### src/rtl/ps2_kbd_wb_if.sv
// Wishbone slave bus bundle for the PS/2 keyboard receiver.
// The master drives address/data/strobes; the slave returns read data and acknowledge.
interface ps2_kbd_wb_if;
    logic [15:0] wb_adr_i;
    logic [15:0] wb_dat_i;
    logic [15:0] wb_dat_o;
    logic        wb_cyc_i;
    logic        wb_we_i;
    logic        wb_stb_i;
    logic        wb_ack_o;
    logic [1:0]  wb_sel_i;

    modport master (
        output wb_adr_i, wb_dat_i, wb_cyc_i, wb_we_i, wb_stb_i, wb_sel_i,
        input  wb_dat_o, wb_ack_o
    );

    modport slave (
        input  wb_adr_i, wb_dat_i, wb_cyc_i, wb_we_i, wb_stb_i, wb_sel_i,
        output wb_dat_o, wb_ack_o
    );
endinterface

### src/rtl/ps2_kbd_wb.sv
// PS/2 keyboard receiver with scancode FIFO, CSR/DATA registers on Wishbone
// and a level-qualified edge-set interrupt request.
module ps2_kbd_wb #(
    parameter int FIFO_AW    = 3,
    parameter int FILTER_LEN = 8,
    parameter int TIMEOUT    = 50000
) (
    input  logic           wb_clk_i,
    input  logic           wb_rst_i,
    ps2_kbd_wb_if.slave    wb,
    output logic           irq,
    input  logic           iack,
    input  logic           ps2_clk,
    input  logic           ps2_data
);
    localparam int FW    = $clog2(FILTER_LEN + 1);
    localparam int TW    = $clog2(TIMEOUT + 1);
    localparam int DEPTH = 1 << FIFO_AW;

    typedef enum logic [1:0] {ST_IDLE, ST_DATA, ST_PARITY, ST_STOP} state_t;

    function automatic logic frame_ok(input logic [7:0] data, input logic par, input logic stop);
        return stop & (^{data, par});
    endfunction

    logic [1:0]         clk_sync_r, dat_sync_r;
    logic               filt_clk_r;
    logic [FW-1:0]      filt_cnt_r;
    logic               strobe_s, bit_s;
    state_t             state_r, next_state_s;
    logic [2:0]         bit_cnt_r;
    logic [7:0]         shift_r;
    logic               par_r;
    logic [TW-1:0]      tmo_r;
    logic               timeout_s, push_s, frame_err_s;
    logic [7:0]         mem_r [DEPTH];
    logic [FIFO_AW-1:0] wr_ptr_r, rd_ptr_r;
    logic [FIFO_AW:0]   count_r;
    logic               empty_s, full_s, push_ok_s, ovf_set_s, pop_s;
    logic               acc_s, rd_s, wr_s, csr_wr_s, is_data_s;
    logic               ie_r, err_r, ovf_r, ack_r, req_s, req_q_r, irq_r;
    logic [15:0]        dat_o_r, csr_s, rd_data_s;
    logic               unused_s;

    assign unused_s = ^{wb.wb_adr_i[15:2], wb.wb_adr_i[0], wb.wb_dat_i[13:7], wb.wb_dat_i[5:0]};

    // Synchronisers and glitch filter: the filtered clock flips after FILTER_LEN differing samples.
    always_ff @(posedge wb_clk_i) begin
        if (wb_rst_i) begin
            clk_sync_r <= 2'b11;
            dat_sync_r <= 2'b11;
            filt_clk_r <= 1'b1;
            filt_cnt_r <= '0;
        end else begin
            clk_sync_r <= {clk_sync_r[0], ps2_clk};
            dat_sync_r <= {dat_sync_r[0], ps2_data};
            if (clk_sync_r[1] == filt_clk_r) begin
                filt_cnt_r <= '0;
            end else if (filt_cnt_r == FW'(FILTER_LEN - 1)) begin
                filt_clk_r <= clk_sync_r[1];
                filt_cnt_r <= '0;
            end else begin
                filt_cnt_r <= filt_cnt_r + 1'b1;
            end
        end
    end

    assign strobe_s  = filt_clk_r & ~clk_sync_r[1] & (filt_cnt_r == FW'(FILTER_LEN - 1));
    assign bit_s     = dat_sync_r[1];
    assign timeout_s = (tmo_r == TW'(TIMEOUT));

    // Receiver next-state and frame-completion decode.
    always_comb begin
        next_state_s = state_r;
        push_s       = 1'b0;
        frame_err_s  = 1'b0;
        if ((state_r != ST_IDLE) && timeout_s) begin
            next_state_s = ST_IDLE;
        end else if (strobe_s) begin
            case (state_r)
                ST_IDLE:   next_state_s = bit_s ? ST_IDLE : ST_DATA;
                ST_DATA:   next_state_s = (bit_cnt_r == 3'd7) ? ST_PARITY : ST_DATA;
                ST_PARITY: next_state_s = ST_STOP;
                ST_STOP: begin
                    next_state_s = ST_IDLE;
                    if (frame_ok(shift_r, par_r, bit_s)) begin
                        push_s = 1'b1;
                    end else begin
                        frame_err_s = 1'b1;
                    end
                end
                default:   next_state_s = ST_IDLE;
            endcase
        end else begin
            next_state_s = state_r;
        end
    end

    // Receiver state, shift register and inactivity timer.
    always_ff @(posedge wb_clk_i) begin
        if (wb_rst_i) begin
            state_r   <= ST_IDLE;
            bit_cnt_r <= 3'd0;
            shift_r   <= 8'h00;
            par_r     <= 1'b0;
            tmo_r     <= '0;
        end else begin
            state_r <= next_state_s;
            if (strobe_s) begin
                case (state_r)
                    ST_IDLE:   bit_cnt_r <= 3'd0;
                    ST_DATA: begin
                        shift_r   <= {bit_s, shift_r[7:1]};
                        bit_cnt_r <= bit_cnt_r + 3'd1;
                    end
                    ST_PARITY: par_r <= bit_s;
                    default:   bit_cnt_r <= bit_cnt_r;
                endcase
            end
            if (strobe_s || (state_r == ST_IDLE)) begin
                tmo_r <= '0;
            end else if (!timeout_s) begin
                tmo_r <= tmo_r + 1'b1;
            end
        end
    end

    assign acc_s     = wb.wb_cyc_i & wb.wb_stb_i & ~ack_r;
    assign rd_s      = acc_s & ~wb.wb_we_i;
    assign wr_s      = acc_s & wb.wb_we_i;
    assign is_data_s = wb.wb_adr_i[1];
    assign csr_wr_s  = wr_s & ~is_data_s;
    assign empty_s   = (count_r == '0);
    assign full_s    = (count_r == (FIFO_AW + 1)'(DEPTH));
    assign pop_s     = rd_s & is_data_s & ~empty_s;
    assign push_ok_s = push_s & (~full_s | pop_s);
    assign ovf_set_s = push_s & full_s & ~pop_s;

    // FIFO storage; entries are only meaningful while counted.
    always_ff @(posedge wb_clk_i) begin
        if (push_ok_s) begin
            mem_r[wr_ptr_r] <= shift_r;
        end
    end

    // FIFO pointers and occupancy.
    always_ff @(posedge wb_clk_i) begin
        if (wb_rst_i) begin
            wr_ptr_r <= '0;
            rd_ptr_r <= '0;
            count_r  <= '0;
        end else begin
            if (push_ok_s) wr_ptr_r <= wr_ptr_r + 1'b1;
            if (pop_s)     rd_ptr_r <= rd_ptr_r + 1'b1;
            case ({push_ok_s, pop_s})
                2'b10:   count_r <= count_r + 1'b1;
                2'b01:   count_r <= count_r - 1'b1;
                default: count_r <= count_r;
            endcase
        end
    end

    assign csr_s = {err_r, ovf_r, 6'b000000, ~empty_s, ie_r, 6'b000000};

    // Read mux for the acknowledged cycle.
    always_comb begin
        rd_data_s = 16'h0000;
        if (!rd_s) begin
            rd_data_s = 16'h0000;
        end else if (is_data_s) begin
            rd_data_s = empty_s ? 16'h0000 : {8'h00, mem_r[rd_ptr_r]};
        end else begin
            rd_data_s = csr_s;
        end
    end

    // Control/status flags; a new error or overflow outranks a simultaneous clear.
    always_ff @(posedge wb_clk_i) begin
        if (wb_rst_i) begin
            ie_r  <= 1'b0;
            err_r <= 1'b0;
            ovf_r <= 1'b0;
        end else begin
            if (csr_wr_s && wb.wb_sel_i[0]) ie_r <= wb.wb_dat_i[6];
            if (frame_err_s) begin
                err_r <= 1'b1;
            end else if (csr_wr_s && wb.wb_sel_i[1] && wb.wb_dat_i[15]) begin
                err_r <= 1'b0;
            end
            if (ovf_set_s) begin
                ovf_r <= 1'b1;
            end else if (csr_wr_s && wb.wb_sel_i[1] && wb.wb_dat_i[14]) begin
                ovf_r <= 1'b0;
            end
        end
    end

    // Single-cycle acknowledge with registered read data.
    always_ff @(posedge wb_clk_i) begin
        if (wb_rst_i) begin
            ack_r   <= 1'b0;
            dat_o_r <= 16'h0000;
        end else begin
            ack_r   <= acc_s;
            dat_o_r <= rd_data_s;
        end
    end

    assign req_s = ie_r & ~empty_s;

    // Interrupt: set on a rising request, dropped by iack or by the request going away.
    always_ff @(posedge wb_clk_i) begin
        if (wb_rst_i) begin
            req_q_r <= 1'b0;
            irq_r   <= 1'b0;
        end else begin
            req_q_r <= req_s;
            if (req_s && !req_q_r) begin
                irq_r <= 1'b1;
            end else if (iack || !req_s) begin
                irq_r <= 1'b0;
            end else begin
                irq_r <= irq_r;
            end
        end
    end

    assign wb.wb_ack_o = ack_r;
    assign wb.wb_dat_o = dat_o_r;
    assign irq         = irq_r;
endmodule

### src/flat_wrapper.sv
// flat-port wrapper written by rule: the top's interface ports become plain ports
module ps2_kbd_wb_flat 
#(
    parameter int FIFO_AW    = 3,
    parameter int FILTER_LEN = 8,
    parameter int TIMEOUT    = 50000
)
  (wb_clk_i, wb_rst_i, irq, iack, ps2_clk, ps2_data, wb_wb_adr_i, wb_wb_dat_i, wb_wb_cyc_i, wb_wb_we_i, wb_wb_stb_i, wb_wb_sel_i, wb_wb_dat_o, wb_wb_ack_o);
  ps2_kbd_wb_if wb_i ();
  input  logic wb_clk_i;
  input  logic wb_rst_i;
  output logic irq;
  input  logic iack;
  input  logic ps2_clk;
  input  logic ps2_data;
  input wire logic [$bits(wb_i.wb_adr_i)-1:0] wb_wb_adr_i;
  input wire logic [$bits(wb_i.wb_dat_i)-1:0] wb_wb_dat_i;
  input wire logic [$bits(wb_i.wb_cyc_i)-1:0] wb_wb_cyc_i;
  input wire logic [$bits(wb_i.wb_we_i)-1:0] wb_wb_we_i;
  input wire logic [$bits(wb_i.wb_stb_i)-1:0] wb_wb_stb_i;
  input wire logic [$bits(wb_i.wb_sel_i)-1:0] wb_wb_sel_i;
  output wire logic [$bits(wb_i.wb_dat_o)-1:0] wb_wb_dat_o;
  output wire logic [$bits(wb_i.wb_ack_o)-1:0] wb_wb_ack_o;
  assign wb_i.wb_adr_i = wb_wb_adr_i;
  assign wb_i.wb_dat_i = wb_wb_dat_i;
  assign wb_i.wb_cyc_i = wb_wb_cyc_i;
  assign wb_i.wb_we_i = wb_wb_we_i;
  assign wb_i.wb_stb_i = wb_wb_stb_i;
  assign wb_i.wb_sel_i = wb_wb_sel_i;
  assign wb_wb_dat_o = wb_i.wb_dat_o;
  assign wb_wb_ack_o = wb_i.wb_ack_o;
  ps2_kbd_wb #(.FIFO_AW(FIFO_AW), .FILTER_LEN(FILTER_LEN), .TIMEOUT(TIMEOUT)) u_core (.wb_clk_i(wb_clk_i), .wb_rst_i(wb_rst_i), .wb(wb_i), .irq(irq), .iack(iack), .ps2_clk(ps2_clk), .ps2_data(ps2_data));
endmodule
### config.mk
export PLATFORM = ihp-sg13g2
export DESIGN_NAME = ps2_kbd_wb_flat
export DESIGN_NICKNAME = d
export VERILOG_FILES = /design/src/rtl/ps2_kbd_wb_if.sv /design/src/rtl/ps2_kbd_wb.sv /design/src/flat_wrapper.sv
export SDC_FILE = /design/constraint.sdc
export NUM_CORES = 1
export LEC_CHECK = 0
export BUFFER_PORTS_ARGS = -buffer_cell sg13g2_buf_2
export CORE_MARGIN = 22
export CORE_UTILIZATION = 55
export CTS_CLUSTER_SIZE = 8
export DETAILED_ROUTE_END_ITERATION = 8
export PLACE_DENSITY = 0.81
export REMOVE_ABC_BUFFERS = 1
export SLEW_MARGIN = 40
export SYNTH_ARGS = -nofsm -noshare
export SYNTH_HDL_FRONTEND = slang
export SYNTH_SLANG_ARGS = --single-unit
### constraint.sdc
create_clock -name wb_clk_i -period 3.56 [get_ports wb_clk_i]
set_input_delay 0.712 -clock wb_clk_i [delete_from_list [all_inputs] [get_ports wb_clk_i]]
set_output_delay 0.712 -clock wb_clk_i [all_outputs]
set_load 0.005 [all_outputs]
# Yosys cells after proc, flatten, opt, wreduce, memory -nomap -nowiden

Memories as Yosys holds them, arrays and structs flattened. A register that Yosys moved wholly into a read port is not among the register bits.
Index checks and enable logic that the tools add are counted.

Memories kept: 1
Latch bits: 0
Memory bits (read-only): 0
RAM bits: 64
Output and inout bits: 18
Bits in registers: 71
Word-level logic and storage cells: 117

Memories:

| memory       | words | width | read ports | clocked after memory_dff | wr ports | RTL line         | text |
|---|---|---|---|---|---|---|---|
| u_core.mem_r | 8     | 8     | 1          | 1                        | 1        | ps2_kbd_wb.sv:36 | `logic [7:0] mem_r [DEPTH];` |

Multiplexer cells: 25
Reductions and logical operators: 29
Equal/unequal tests: 10
Shift-type cells: 0
$add $sub $neg: 7
$mul: 0
Order comparisons: 0
Bitwise logic cells: 24
Divide/modulo/power cells: 0

Operator list:

| cell                    | number |
|---|---|
| $mux W1                 | 17 |
| $add A16 B1 Y16 const B | 1 |
| $eq A16 B16 Y1 const B  | 1 |
| $mux W16                | 1 |
| $and A1 B1 Y1           | 14 |
| $reduce_bool A2 Y1      | 6 |
| $add A3 B1 Y3 const B   | 3 |
| $not A1 Y1              | 9 |
| $reduce_xor A9 Y1       | 1 |
| $add A4 B1 Y4 const B   | 2 |
| $mux W8                 | 1 |
| $pmux W2 S4             | 1 |
| $pmux W4 S2             | 1 |
| $reduce_and A2 Y1       | 4 |
| $eq A2 B2 Y1 const B    | 3 |
| $logic_and A1 B1 Y1     | 6 |
| $mux W3                 | 2 |
| $pmux W3 S2             | 1 |
| $reduce_or A2 Y1        | 3 |
| $reduce_or A3 Y1        | 2 |
| $eq A2 B1 Y1 const B    | 2 |
| $eq A4 B3 Y1 const B    | 1 |
| $eq A4 B4 Y1 const B    | 1 |
| $logic_not A4 Y1        | 1 |
| 9 further kinds         | 11 |

# Depth between registers and ports, before layout

Word-level depth: 9
Depth in mapped cells: 10
Mapped depth without buffers: 7

# Worst setup path before layout

No wires, ideal clock.

Kind: input to register
Start: input wb_wb_cyc_i
End: memory u_core.mem_r[0][0]
Data arrival time: 1843 ps
Setup time: 122 ps
Cell stages on the path: 10
Setup slack: 1594 ps
Cells stage by stage: nand3b_1 buf_1 nand3b_1 buf_1 nand3_1 nand4_1 buf_2 nor4_2 buf_2 mux2_1

Cells in the longest elaborated chain, start to end: 9

RTL lines:

| what                          | RTL line           | text |
|---|---|---|
| start, declared               | flat_wrapper.sv:18 | `input wire logic [$bits(wb_i.wb_cyc_i)-1:0] wb_wb_cyc_i;` |
| $and A1 B1 Y1 (2 in a row)    | ps2_kbd_wb.sv:128  | `assign acc_s = wb.wb_cyc_i & wb.wb_stb_i & ~ack_r;` |
| $and A1 B1 Y1                 | ps2_kbd_wb.sv:129  | `assign rd_s = acc_s & ~wb.wb_we_i;` |
| $and A1 B1 Y1 (2 in a row)    | ps2_kbd_wb.sv:135  | `assign pop_s = rd_s & is_data_s & ~empty_s;` |
| $or A1 B1 Y1                  | ps2_kbd_wb.sv:136  | `assign push_ok_s = push_s & (~full_s \| pop_s);` |
| $and A1 B1 Y1                 | ps2_kbd_wb.sv:136  |  |
| $mux W1                       | ps2_kbd_wb.sv:141  | `if (push_ok_s) begin` |
| $mux W1 (implied by the code) | ps2_kbd_wb.sv:142  | `mem_r[wr_ptr_r] <= shift_r;` |
| end, declared                 | ps2_kbd_wb.sv:36   |  |

No other way between the ends.

# Worst setup path in the final report

Start: input wb_wb_cyc_i
End: memory u_core.mem_r[2][5]

Same word-level chain as after synthesis.

==> run summary <==
Status = complete, but fails checks
Violated checks = max-fanout violations
Max-cap violations = 0
ANT nets after route = 0
Initial Util = 0.5666
Hold Buf Count CTS = 0
I/O pin count = 60
Tcrit/Tclk final = 0.6458
Routed WL = 17.84 mm
Fin nets = 776
Row cnt = 37
Pre-CTS setup slack = 0.9706 ns
Initial antenna violation count = 0
Tot GR Track Use = 0.06854
Total CTS buffers = 49
Max Clk Rate = 435.0 MHz
N_taps = 0
Unrepaired setup endpoints after global routing = false
Clock Path Buffers = 3
CTS tree = built
Synth Warn # = 1
Post-Layout Inst Area = 13900 um^2
Clk root buf = buf_8
Synthesized area per cell = 21.03 um^2
Detailed placement HPWL = 12.56 mm
Max-fanout violation count = 1
Dpl cell area = 12370 um^2
CTS sink cnt = 132
Cell with the most instances after synthesis = dfrbpq_1
Global-route wire length before repair = 28.41 mm
Core ar. = 20010 um^2
Clk_skew = 0.01490 ns
Leading area contributor after synthesis = dfrbpq_1
Max-slew violation total from the final report = 0
Postcts setup bufs = 0
Port Buf Inserts = 25
Leakage = 488.1 nW
Clock latency at the later pin of the worst-skew pair = 0.37 ns
Tmin final = 2.299 ns
Crit path capture type = flip-flop
Synth area leaders = dfrbpq_1 (57%), mux2_1 (11%), mux4_1 (5.4%)
Ys flop type = dfrbpq_1
Setup slack after layout = 1.261 ns
Yosys reg bits = 132
Die area = 35180 um^2
Fraction of layout cells with a size suffix above 1 = 0.1101
Post-synth top area share = 0.5705
Multi-input logic area = 4349 um^2
Rel. slew slack = 0.8303
Via/cell ratio = 5.682
CTS H-tree depth = 5
CTS clk-pin slew, worst paths = 0.02 ns
Vias in the first global route = 4376
Wire length per cell = 24.24 um
Die H = 187.6 um
Crit Path Max Fanout = 6
Register area = 6467 um^2
Largest net degree at the start of global routing = 17
Final Wtd Congestion = 0.4901
Cell count after synthesis = 539
Startpoint types = input port
Slew @ Worst Pin = 0.4255 ns
Antenna fix cells = 0
Drt drc = 0
Final TNS setup = 0 ns
Via count = 4182
Total global routing overflow = 0
Sequential element share of the synthesized area = 0.5705
Critical path arrival = 2.53 ns
Worst hold-check path type = flip-flop to flip-flop
Post-CTS Resized = 0
Top post-synthesis cells by count = dfrbpq_1 (132), mux2_1 (70), nor2_1 (50), nand2_1 (41), buf_1 (36)
Final setup vio count = 0
Cell area power density = 281.6 nW/um^2
Synthesized area = 11330 um^2
Initial drt markers = 219
Total iterations of the first detailed-routing run = 4
Worst vdd ir = 0.003025 V
Endpoints failing hold = 0
Die Width = 187.6 um
Area delta synth->final = 22.63%
Fillcell total = 806
WP data required = 3.79 ns
CP Class = input port to flip-flop
Synth unique cells = 34
layer usage:
metal | wire length, um | GRT usage | vias to the layer above | share of wire
Metal1 | - | - | 2232 | -
Metal2 | 10220 | 0.1854 | 1854 | 0.57
Metal3 | 7083 | 0.09861 | 96 | 0.40
Metal4 | 536 | 0.0005037 | 0 | 0.030
Metal5 | 0 | 0 | - | 0
registers in the layout, summed over array words and instances (netlist names), 4 cells and up, named ones only:
name	flops
u_core.wb.wb_dat_o	10
u_core.shift_r	8
u_core.mem_r	64
u_core.count_r	4
u_core.tmo_r	16
u_core.filt_cnt_r	4
cell type report:
| type | instances | share of cell area |
|---|---|---|
| multi-input combinational | 338 | 0.3129 |
| inverter | 18 | 0.007049 |
| clock buffer | 49 | 0.1082 |
| sequential | 132 | 0.4652 |
| clock inverter | 4 | 0.001566 |
| timing repair buffer | 57 | 0.03302 |
| tie | 138 | 0.07205 |
path summary, 6_finish.rpt:
kind	start	to	slack [ns]	cells past startpoint
setup / recovery	wb_wb_cyc_i	u_core.mem_r[2][5]	1.26	8
hold / removal	u_core.err_r	u_core.wb.wb_dat_o[15]	0.27	1
setup reg to reg	u_core.shift_r[6]	u_core.mem_r[2][5]	1.31	8
hold reg to reg	u_core.err_r	u_core.wb.wb_dat_o[15]	0.27	1
critical path, stage by stage:
cell	delay [ns]
buf_2	0.05
nand3b_1	0.19
nand3b_1	0.20
nand3_1	0.14
nand4_1	0.40
nor4_2	0.31
buf_1	0.29
mux2_1	0.23
logic make-up (layout without fill, tap and decap cells):
group	after synthesis	count (layout)	synth area share
AOI/OAI and AO/OA	38	38	0.03249
xor gates and xnor gates	31	31	0.03970
DFF	132	132	0.5705
muxes	86	86	0.1658
and+or+nand+nor	183	183	0.1457
other	2	138	0.001281
buffers and inverters	67	128	0.04450
report_power, final:
part	switching, mW	internal [mW]
sequential	0.00117	2.01
combinational	0.0276	0.00745
clock	0.537	1.33
total	0.566	3.35
cell usage in the layout, fill, tap and decap left out, types with 9 or more instances in the layout:
cell type / count
buf_8: 33
mux2_1: 70
a21oi_1: 20
nand2_1: 41
o21ai_1: 10
xnor2_1: 21
nand4_1: 9
buf_16: 16
xor2_1: 10
nor4_1: 9
tiehi: 132
buf_2: 25
nor3_1: 13
inv_1: 22
nor2b_1: 10
mux4_1: 16
nor2_1: 50
nand3_1: 16
dfrbpq_1: 132
buf_1: 32
through the flow:
step / utilization / hold slack, ns / total power [mW] / std cells
floorplan: - / 0.2545 / 2.043 / 626
global placement: 0.6185 / 0.2661 / 2.055 / 683
detailed placement: 0.6185 / 0.2708 / 2.056 / 683
CTS: 0.6948 / 0.2746 / 3.918 / 736
global route: 0.6948 / 0.2878 / 3.999 / 736
finish: 0.6948 / 0.2704 / 3.914 / 736
(Power assumes the default switching activity.)
